--- config.mk ---
export PLATFORM = ihp-sg13g2
export DESIGN_NAME = multicycle_ctrl_flat
export DESIGN_NICKNAME = d
export VERILOG_FILES = /design/src/rtl/multicycle_ctrl_pkg.sv /design/src/rtl/multicycle_ctrl_if.sv /design/src/rtl/multicycle_ctrl_decode.sv /design/src/rtl/multicycle_ctrl.sv /design/src/flat_wrapper.sv
export SDC_FILE = /design/constraint.sdc
export NUM_CORES = 1
export LEC_CHECK = 0
export BUFFER_PORTS_ARGS = -buffer_cell sg13g2_buf_2
export CORE_MARGIN = 25
export CORE_UTILIZATION = 40
export DETAILED_ROUTE_END_ITERATION = 16
export GPL_TIMING_DRIVEN = 0
export SLEW_MARGIN = 10
export SYNTH_ARGS = -nofsm -noshare
export SYNTH_HDL_FRONTEND = slang
export SYNTH_SLANG_ARGS = --single-unit
--- constraint.sdc ---
create_clock -name clk -period 1.7 [get_ports clk]
set_clock_uncertainty 0.2 [all_clocks]
set_input_delay 0.17 -clock clk [delete_from_list [all_inputs] [get_ports clk]]
set_output_delay 0.17 -clock clk [all_outputs]
set_load 0.02 [all_outputs]
--- src/rtl/multicycle_ctrl_pkg.sv ---
// Shared encodings for the multi-cycle MIPS control sequencer and its datapath muxes.
// Also provides the per-state control decode and the DECODE dispatch table.
package mc_pkg;

   typedef enum logic [3:0] {
      S_INIT     = 4'd0,
      S_FETCH    = 4'd1,
      S_DECODE   = 4'd2,
      S_EXEC_R   = 4'd3,
      S_EXEC_I   = 4'd4,
      S_MEM_ADDR = 4'd5,
      S_MEM_RD   = 4'd6,
      S_MEM_WB   = 4'd7,
      S_MEM_WR   = 4'd8,
      S_WB_R     = 4'd9,
      S_WB_I     = 4'd10,
      S_BRANCH   = 4'd11,
      S_JUMP     = 4'd12,
      S_HALT     = 4'd13
   } state_t;

   localparam logic [5:0] OP_RTYPE = 6'h00;
   localparam logic [5:0] OP_J     = 6'h02;
   localparam logic [5:0] OP_JAL   = 6'h03;
   localparam logic [5:0] OP_BEQ   = 6'h04;
   localparam logic [5:0] OP_ORI   = 6'h0D;
   localparam logic [5:0] OP_LUI   = 6'h0F;
   localparam logic [5:0] OP_LW    = 6'h23;
   localparam logic [5:0] OP_SW    = 6'h2B;

   localparam logic [5:0] FN_SLL   = 6'h00;
   localparam logic [5:0] FN_JR    = 6'h08;
   localparam logic [5:0] FN_ADDU  = 6'h21;
   localparam logic [5:0] FN_SUBU  = 6'h23;

   typedef enum logic [2:0] {
      ALU_ADD = 3'd0, ALU_SUB = 3'd1, ALU_OR = 3'd2, ALU_LUI = 3'd3
   } alu_op_t;

   typedef enum logic [1:0] {
      SRCB_RT = 2'd0, SRCB_4 = 2'd1, SRCB_EXT = 2'd2, SRCB_EXT_SH2 = 2'd3
   } alu_src_b_t;

   typedef enum logic [1:0] {
      EXT_ZERO = 2'd0, EXT_SIGN = 2'd1
   } ext_op_t;

   typedef enum logic [1:0] {
      DST_RT = 2'd0, DST_RD = 2'd1, DST_RA = 2'd2
   } reg_dst_t;

   typedef enum logic [1:0] {
      WSRC_ALUOUT = 2'd0, WSRC_MDR = 2'd1, WSRC_PC = 2'd3
   } reg_src_t;

   typedef enum logic [1:0] {
      NPC_ALU = 2'd0, NPC_ALUOUT = 2'd1, NPC_JUMP = 2'd2, NPC_RS = 2'd3
   } npc_src_t;

   typedef enum logic [3:0] {
      CLS_ILLEGAL, CLS_ADDU, CLS_SUBU, CLS_NOP, CLS_JR, CLS_ORI,
      CLS_LUI, CLS_LW, CLS_SW, CLS_BEQ, CLS_J, CLS_JAL
   } cls_t;

   // Moore part of the control word; FETCH/BRANCH pc_write and ir_write are added in the top.
   typedef struct packed {
      logic       mem_req;
      logic       mem_write;
      logic       pc_write;
      logic       reg_write;
      alu_op_t    alu_op;
      logic       alu_src_a;
      alu_src_b_t alu_src_b;
      ext_op_t    ext_op;
      reg_dst_t   reg_dst;
      reg_src_t   reg_src;
      npc_src_t   npc_src;
      logic       halted;
   } ctl_t;

   function automatic ctl_t ctl_for(state_t s, cls_t c);
      ctl_t k;
      k = '0;
      case (s)
         S_FETCH: begin
            k.mem_req   = 1'b1;
            k.alu_src_b = SRCB_4;
         end
         S_DECODE: begin
            k.alu_src_b = SRCB_EXT_SH2;
            k.ext_op    = EXT_SIGN;
         end
         S_EXEC_R: begin
            k.alu_src_a = 1'b1;
            k.alu_op    = (c == CLS_SUBU) ? ALU_SUB : ALU_ADD;
         end
         S_EXEC_I: begin
            k.alu_src_a = 1'b1;
            k.alu_src_b = SRCB_EXT;
            k.alu_op    = (c == CLS_LUI) ? ALU_LUI : ALU_OR;
         end
         S_MEM_ADDR: begin
            k.alu_src_a = 1'b1;
            k.alu_src_b = SRCB_EXT;
            k.ext_op    = EXT_SIGN;
         end
         S_MEM_RD: k.mem_req = 1'b1;
         S_MEM_WR: begin
            k.mem_req   = 1'b1;
            k.mem_write = 1'b1;
         end
         S_WB_R: begin
            k.reg_write = 1'b1;
            k.reg_dst   = DST_RD;
         end
         S_WB_I:   k.reg_write = 1'b1;
         S_MEM_WB: begin
            k.reg_write = 1'b1;
            k.reg_src   = WSRC_MDR;
         end
         S_BRANCH: begin
            k.alu_src_a = 1'b1;
            k.alu_op    = ALU_SUB;
            k.npc_src   = NPC_ALUOUT;
         end
         S_JUMP: begin
            k.pc_write = 1'b1;
            k.npc_src  = (c == CLS_JR) ? NPC_RS : NPC_JUMP;
            if (c == CLS_JAL) begin
               k.reg_write = 1'b1;
               k.reg_dst   = DST_RA;
               k.reg_src   = WSRC_PC;
            end
         end
         S_HALT:  k.halted = 1'b1;
         default: k = '0;
      endcase
      return k;
   endfunction

   function automatic state_t dispatch(cls_t c);
      state_t s;
      case (c)
         CLS_ADDU, CLS_SUBU:      s = S_EXEC_R;
         CLS_NOP:                 s = S_FETCH;
         CLS_JR, CLS_J, CLS_JAL:  s = S_JUMP;
         CLS_ORI, CLS_LUI:        s = S_EXEC_I;
         CLS_LW, CLS_SW:          s = S_MEM_ADDR;
         CLS_BEQ:                 s = S_BRANCH;
         default:                 s = S_HALT;
      endcase
      return s;
   endfunction

endpackage

--- src/rtl/multicycle_ctrl_if.sv ---
// Memory request/ready handshake between the sequencer (master) and instruction/data memory.
interface multicycle_ctrl_if;
   logic mem_req;
   logic mem_write;
   logic mem_ready;

   modport master (output mem_req, output mem_write, input mem_ready);
   modport slave  (input mem_req, input mem_write, output mem_ready);
endinterface

--- src/rtl/multicycle_ctrl_decode.sv ---
// Combinational op/funct -> instruction class; unsupported encodings map to CLS_ILLEGAL.
module mc_decode
   import mc_pkg::*;
(
   input  logic [5:0] i_op,
   input  logic [5:0] i_funct,
   output cls_t       o_cls
);

   always_comb begin
      o_cls = CLS_ILLEGAL;
      case (i_op)
         OP_RTYPE: begin
            case (i_funct)
               FN_ADDU: o_cls = CLS_ADDU;
               FN_SUBU: o_cls = CLS_SUBU;
               FN_SLL:  o_cls = CLS_NOP;
               FN_JR:   o_cls = CLS_JR;
               default: o_cls = CLS_ILLEGAL;
            endcase
         end
         OP_ORI:  o_cls = CLS_ORI;
         OP_LUI:  o_cls = CLS_LUI;
         OP_LW:   o_cls = CLS_LW;
         OP_SW:   o_cls = CLS_SW;
         OP_BEQ:  o_cls = CLS_BEQ;
         OP_J:    o_cls = CLS_J;
         OP_JAL:  o_cls = CLS_JAL;
         default: o_cls = CLS_ILLEGAL;
      endcase
   end

endmodule

--- src/rtl/multicycle_ctrl.sv ---
// Multi-cycle MIPS control sequencer: registered FSM driving datapath selects and strobes.
// Optional performance counters (cycle_cnt, instr_cnt) when MULTICYCLE_PERF_EN is defined.
module multicycle_ctrl
   import mc_pkg::*;
(
   input  logic                     clk,
   input  logic                     reset,
   input  logic [5:0]               op,
   input  logic [5:0]               funct,
   input  logic                     zero,
   multicycle_ctrl_if.master        mem,
   output logic                     ir_write,
   output logic                     pc_write,
   output logic                     reg_write,
   output logic [2:0]               alu_op,
   output logic                     alu_src_a,
   output logic [1:0]               alu_src_b,
   output logic [1:0]               ext_op,
   output logic [1:0]               reg_dst,
   output logic [1:0]               reg_src,
   output logic [1:0]               npc_src,
   output logic [3:0]               state,
   output logic                     halted
`ifdef MULTICYCLE_PERF_EN
   ,
   output logic [31:0]              cycle_cnt,
   output logic [31:0]              instr_cnt
`endif
);

   state_t r_state;
   ctl_t   r_ctl;
   state_t w_next;
   cls_t   w_cls;

   mc_decode u_decode (
      .i_op    (op),
      .i_funct (funct),
      .o_cls   (w_cls)
   );

   always_comb begin
      w_next = r_state;
      case (r_state)
         S_INIT:     w_next = S_FETCH;
         S_FETCH:    if (mem.mem_ready) w_next = S_DECODE;
         S_DECODE:   w_next = dispatch(w_cls);
         S_EXEC_R:   w_next = S_WB_R;
         S_EXEC_I:   w_next = S_WB_I;
         S_MEM_ADDR: w_next = (w_cls == CLS_LW) ? S_MEM_RD : S_MEM_WR;
         S_MEM_RD:   if (mem.mem_ready) w_next = S_MEM_WB;
         S_MEM_WR:   if (mem.mem_ready) w_next = S_FETCH;
         S_WB_R, S_WB_I, S_MEM_WB, S_BRANCH, S_JUMP: w_next = S_FETCH;
         S_HALT:     w_next = S_HALT;
         default:    w_next = S_HALT;
      endcase
   end

   // Control word is precomputed for the state being entered, so outputs come straight from flops.
   always_ff @(posedge clk or negedge reset) begin
      if (!reset) begin
         r_state <= S_INIT;
         r_ctl   <= '0;
      end else begin
         r_state <= w_next;
         r_ctl   <= ctl_for(w_next, w_cls);
      end
   end

   assign mem.mem_req   = r_ctl.mem_req;
   assign mem.mem_write = r_ctl.mem_write;
   assign ir_write      = (r_state == S_FETCH) && mem.mem_ready;
   assign pc_write      = r_ctl.pc_write
                        || ((r_state == S_FETCH) && mem.mem_ready)
                        || ((r_state == S_BRANCH) && zero);
   assign reg_write     = r_ctl.reg_write;
   assign alu_op        = r_ctl.alu_op;
   assign alu_src_a     = r_ctl.alu_src_a;
   assign alu_src_b     = r_ctl.alu_src_b;
   assign ext_op        = r_ctl.ext_op;
   assign reg_dst       = r_ctl.reg_dst;
   assign reg_src       = r_ctl.reg_src;
   assign npc_src       = r_ctl.npc_src;
   assign halted        = r_ctl.halted;
   assign state         = r_state;

`ifdef MULTICYCLE_PERF_EN
   logic [31:0] r_cycle_cnt;
   logic [31:0] r_instr_cnt;

   always_ff @(posedge clk or negedge reset) begin
      if (!reset) begin
         r_cycle_cnt <= '0;
         r_instr_cnt <= '0;
      end else begin
         if ((r_state != S_INIT) && (r_state != S_HALT))
            r_cycle_cnt <= r_cycle_cnt + 32'd1;
         if ((w_next == S_FETCH) && (r_state != S_FETCH) && (r_state != S_INIT))
            r_instr_cnt <= r_instr_cnt + 32'd1;
      end
   end

   assign cycle_cnt = r_cycle_cnt;
   assign instr_cnt = r_instr_cnt;
`endif

endmodule

--- src/flat_wrapper.sv ---
// flat-port wrapper written by rule: the top's interface ports become plain ports
module multicycle_ctrl_flat import mc_pkg::*;
  (clk, reset, op, funct, zero, ir_write, pc_write, reg_write, alu_op, alu_src_a, alu_src_b, ext_op, reg_dst, reg_src, npc_src, state, halted, mem_mem_req, mem_mem_write, mem_mem_ready);
  multicycle_ctrl_if mem_i ();
  input  logic clk;
  input  logic reset;
  input  logic [5:0] op;
  input  logic [5:0] funct;
  input  logic zero;
  output logic ir_write;
  output logic pc_write;
  output logic reg_write;
  output logic [2:0] alu_op;
  output logic alu_src_a;
  output logic [1:0] alu_src_b;
  output logic [1:0] ext_op;
  output logic [1:0] reg_dst;
  output logic [1:0] reg_src;
  output logic [1:0] npc_src;
  output logic [3:0] state;
  output logic halted;
  output wire logic [$bits(mem_i.mem_req)-1:0] mem_mem_req;
  output wire logic [$bits(mem_i.mem_write)-1:0] mem_mem_write;
  input wire logic [$bits(mem_i.mem_ready)-1:0] mem_mem_ready;
  assign mem_mem_req = mem_i.mem_req;
  assign mem_mem_write = mem_i.mem_write;
  assign mem_i.mem_ready = mem_mem_ready;
  multicycle_ctrl u_core (.clk(clk), .reset(reset), .op(op), .funct(funct), .zero(zero), .mem(mem_i), .ir_write(ir_write), .pc_write(pc_write), .reg_write(reg_write), .alu_op(alu_op), .alu_src_a(alu_src_a), .alu_src_b(alu_src_b), .ext_op(ext_op), .reg_dst(reg_dst), .reg_src(reg_src), .npc_src(npc_src), .state(state), .halted(halted));
endmodule
==> qor.yml <==
die:
  dieArea_mm2: 0.0160
  core.rowCount: 19
  die_h_um: 127
  ios: 40
  start_util_pct: 43.2
  core_area_mm2: 0.00545
  die_w_um: 127
  taps: 0
setup_path:
  r2r-end: "u_core.reg_write"
  critical-path-max-stage-delay_ns: 0.22
  critical_path.cell_chain: "buf_4 > inv_1 > or4_1 > a22oi_1 > or4_1 > a221oi_1 > buf_2 > buf_1 > nor3_2 > a21o_1"
  reg2regPathDepth: 10
  timing.rr.start: "u_core.state[3]"
  worstPathMaxFanout: 8
  reg2reg_slack_ns: 0.06
  endpoint_kind: "register"
  cp-start-kind: "register"
  critPathKind: "register to register"
  crit_slowest_cell: "dfrbpq_1"
  cp_common_cell: "or4_1"
  worstPathArrival_ns: 1.51
  cp.required_ns: 1.57
finish:
  layout.nets: 253
  multi_input_area_mm2: 0.00127
  seqCellArea_um2: 933
  drive_above_1_share_pct: 27.1
  syn2layout_area_growth_pct: 27.9
  fin_cells: 236
  fillCellCount: 333
  antenna_cells: 0
detailed_routing:
  wl_metal2_um: 2760
  wl_per_cell_um: 22.8
  dr_wl_metal3_um: 2500
  vias: 1386
  wirelength_um: 5390
  post-route-drc-count: 0
  drt_iter0_drc: 115
  firstDrtPassIters: 4
  metal4_length_um: 137
  ant_nets: 0
  viasPerCell: 5.87
sta:
  tns_ns: 0
  worstMarginPinSlew_ns: 0.249
  slew_headroom_pct: 90.1
  max_freq_mhz: 610
  final_hold_viol_count: 0
  whs_ns: 0.00993
  min_period_over_period_pct: 96.4
  drv_slew: 0
  drv_fanout: 0
  post-route-min-period_ns: 1.64
  setup-violations-final: 0
worst_hold_path:
  hold_path_depth: 3
  hp-start: "mem_mem_ready"
  holdPathEnd: "u_core.reg_src[0]"
  hold_path.class: "input pin to register"
placed_design:
  gp_congestion: 0.537
  numPortBuffers: 34
  placed_cells: 215
  place_hpwl_um: 4340
grt:
  grt_pass1_wl_um: 8320
  overflow: 0
  grt_pass1_vias: 1381
  antenna_found_initial: 0
  track_usage_pct: 4.68
  grt_max_degree: 9
clocking:
  cts_tree: "built"
  clk_path_buf_depth: 2
  clk_pin_slew_worst_paths_ns: 0.04
  cts_made_buffers: 5
  insertion_delay_ns: 0.18
  cts-root-buf: "buf_4"
  cts.sinks: 19
  htreeDepth: 2
synthesis:
  synth_cells: 168
  avgSynthCellArea_um2: 14.0
  synth_seq_cells: 19
  ys_seq_area_share_pct: 39.6
  synth_top_area_share_pct: 39.6
  synth_area_leader_cell: "dfrbpq_1"
  ys_types: 30
  netlist_area_mm2: 0.00235
  synth_area_leaders: "dfrbpq_1 (40%), o21ai_1 (7.3%), nor3_1 (5.8%)"
  ys_warn_count: 1
power:
  vdd_ir_drop_max_mv: 6.10
  power_density_mw_per_mm2: 573
  leakagePower_nw: 165
  p_total_w: 0.00172
run:
  drv_cap: 0
outcome:
  status: "finished clean"
## timing repair
item | in CTS | in global routing
cloned | 0 | 0
endpoints found under the setup margin | 4 | 14
hold buffers | 0 | 0
setup buffers | 3 | 12
resized for setup | 1 | 19
pin swaps | 1 | 10
## registers in the layout, summed over array words and instances (netlist names)
register,count
u_core.reg_dst,2
u_core.halted,1
u_core.alu_op,2
u_core.mem.mem_write,1
u_core.mem.mem_req,1
u_core.state,4
u_core.alu_src_b,2
u_core.npc_src,2
u_core.ext_op,1
u_core.alu_src_a,1
u_core.reg_src,1
u_core.reg_write,1
## worst max path at each step
stage                                   end            start  slack (ns)
after floorplan            u_core.alu_op[0]            op[3]        0.17
after global placement     u_core.alu_op[0]            op[0]       -0.12
after detailed placement   u_core.alu_op[0]            op[0]       -0.16
after CTS                  u_core.reg_write  u_core.state[3]       0.006
after global routing      u_core.reg_src[0]  u_core.state[3]       -0.01
final                      u_core.reg_write  u_core.state[3]        0.06
## cell usage in the layout (no fill, tap or decap), types with 2 or more instances in the layout
cell and count:
nor3_2 2, and2_1 6, a221oi_1 3, buf_4 8, or2_1 2, buf_2 41
nand2_1 11, a22oi_1 4, nand3_1 9, nor3_1 13, nand2b_1 6, nor2_1 10
and3_1 5, nor2b_1 4, o21ai_1 19, nand3b_1 2, and4_1 2, a21o_1 4
nand4_1 3, a21oi_1 9, dfrbpq_1 18, buf_1 24, nor2_2 6, inv_1 10
or3_1 2, buf_8 3, or4_1 2, tielo 2
## per-layer routing
metal | share of wire (%) | vias up | GRT usage (%)
Metal5 | 0 | - | 0
Metal4 | 2.5 | 0 | 0
Metal3 | 46 | 32 | 7.54
Metal2 | 51 | 610 | 11.6
Metal1 | - | 744 | -
## cells by family (layout without fill, tap and decap cells)
| logic type | count (synthesis) | count (layout) | share of synthesized area, % |
|---|---|---|---|
| other cells | 1 | 2 | 0.309 |
| simple gates | 89 | 89 | 35.2 |
| compound gates | 39 | 39 | 16.7 |
| buf+inv | 19 | 86 | 7.64 |
| flops | 19 | 19 | 39.6 |
| xor+xnor | 1 | 1 | 0.617 |
## Yosys cell counts (all sizes together)
| library cell | number |
|---|---|
| a21o | 4 |
| a21oi | 9 |
| a221oi | 3 |
| a22oi | 4 |
| and2 | 6 |
| and3 | 5 |
| and4 | 2 |
| buf | 10 |
| dfrbpq | 19 |
| inv | 9 |
| nand2 | 12 |
| nand2b | 6 |
| nand3 | 9 |
| nand3b | 2 |
| nand4 | 3 |
| nor2 | 16 |
| nor2b | 5 |
| nor3 | 15 |
| nor4 | 1 |
| o21ai | 19 |
| or2 | 2 |
| or3 | 3 |
| or4 | 2 |
| tielo | 1 |
| xor2 | 1 |
## report_power, final
part           total [W]  switching, W  internal, W
Sequential      0.000817     0.0000428     0.000774
Clock           0.000202     0.0000923     0.000110
Combinational   0.000704      0.000414     0.000290
Total            0.00172      0.000549      0.00117
## worst max-delay path: cells and delay by family (launching register included)
kind            cells  cell delay (ns)
simple gates        3             0.46
buf+inv             4             0.39
compound gates      3             0.23
flops               1             0.22
## stage by stage
step,setup slack [ns],utilization (%),cell area [µm²]
6_report,0.0604,55.2,3010
5_1_grt,-0.0104,55.2,3010
4_1_cts,0.00602,52.4,2860
3_5_place_dp,-0.164,50.6,2750
3_3_place_gp,-0.122,49.0,2670
2_1_floorplan,0.169,-,2360
## layout make-up
class / instances / area share (%)
multi-input combinational: 129 / 42.3
sequential: 19 / 31.0
timing repair buffer: 61 / 17.6
buffer: 10 / 4.34
clock buffer: 5 / 2.41
inverter: 9 / 1.63
tie: 2 / 0.483
clock inverter: 1 / 0.181
Note: power is estimated with default switching activity, not from simulation.
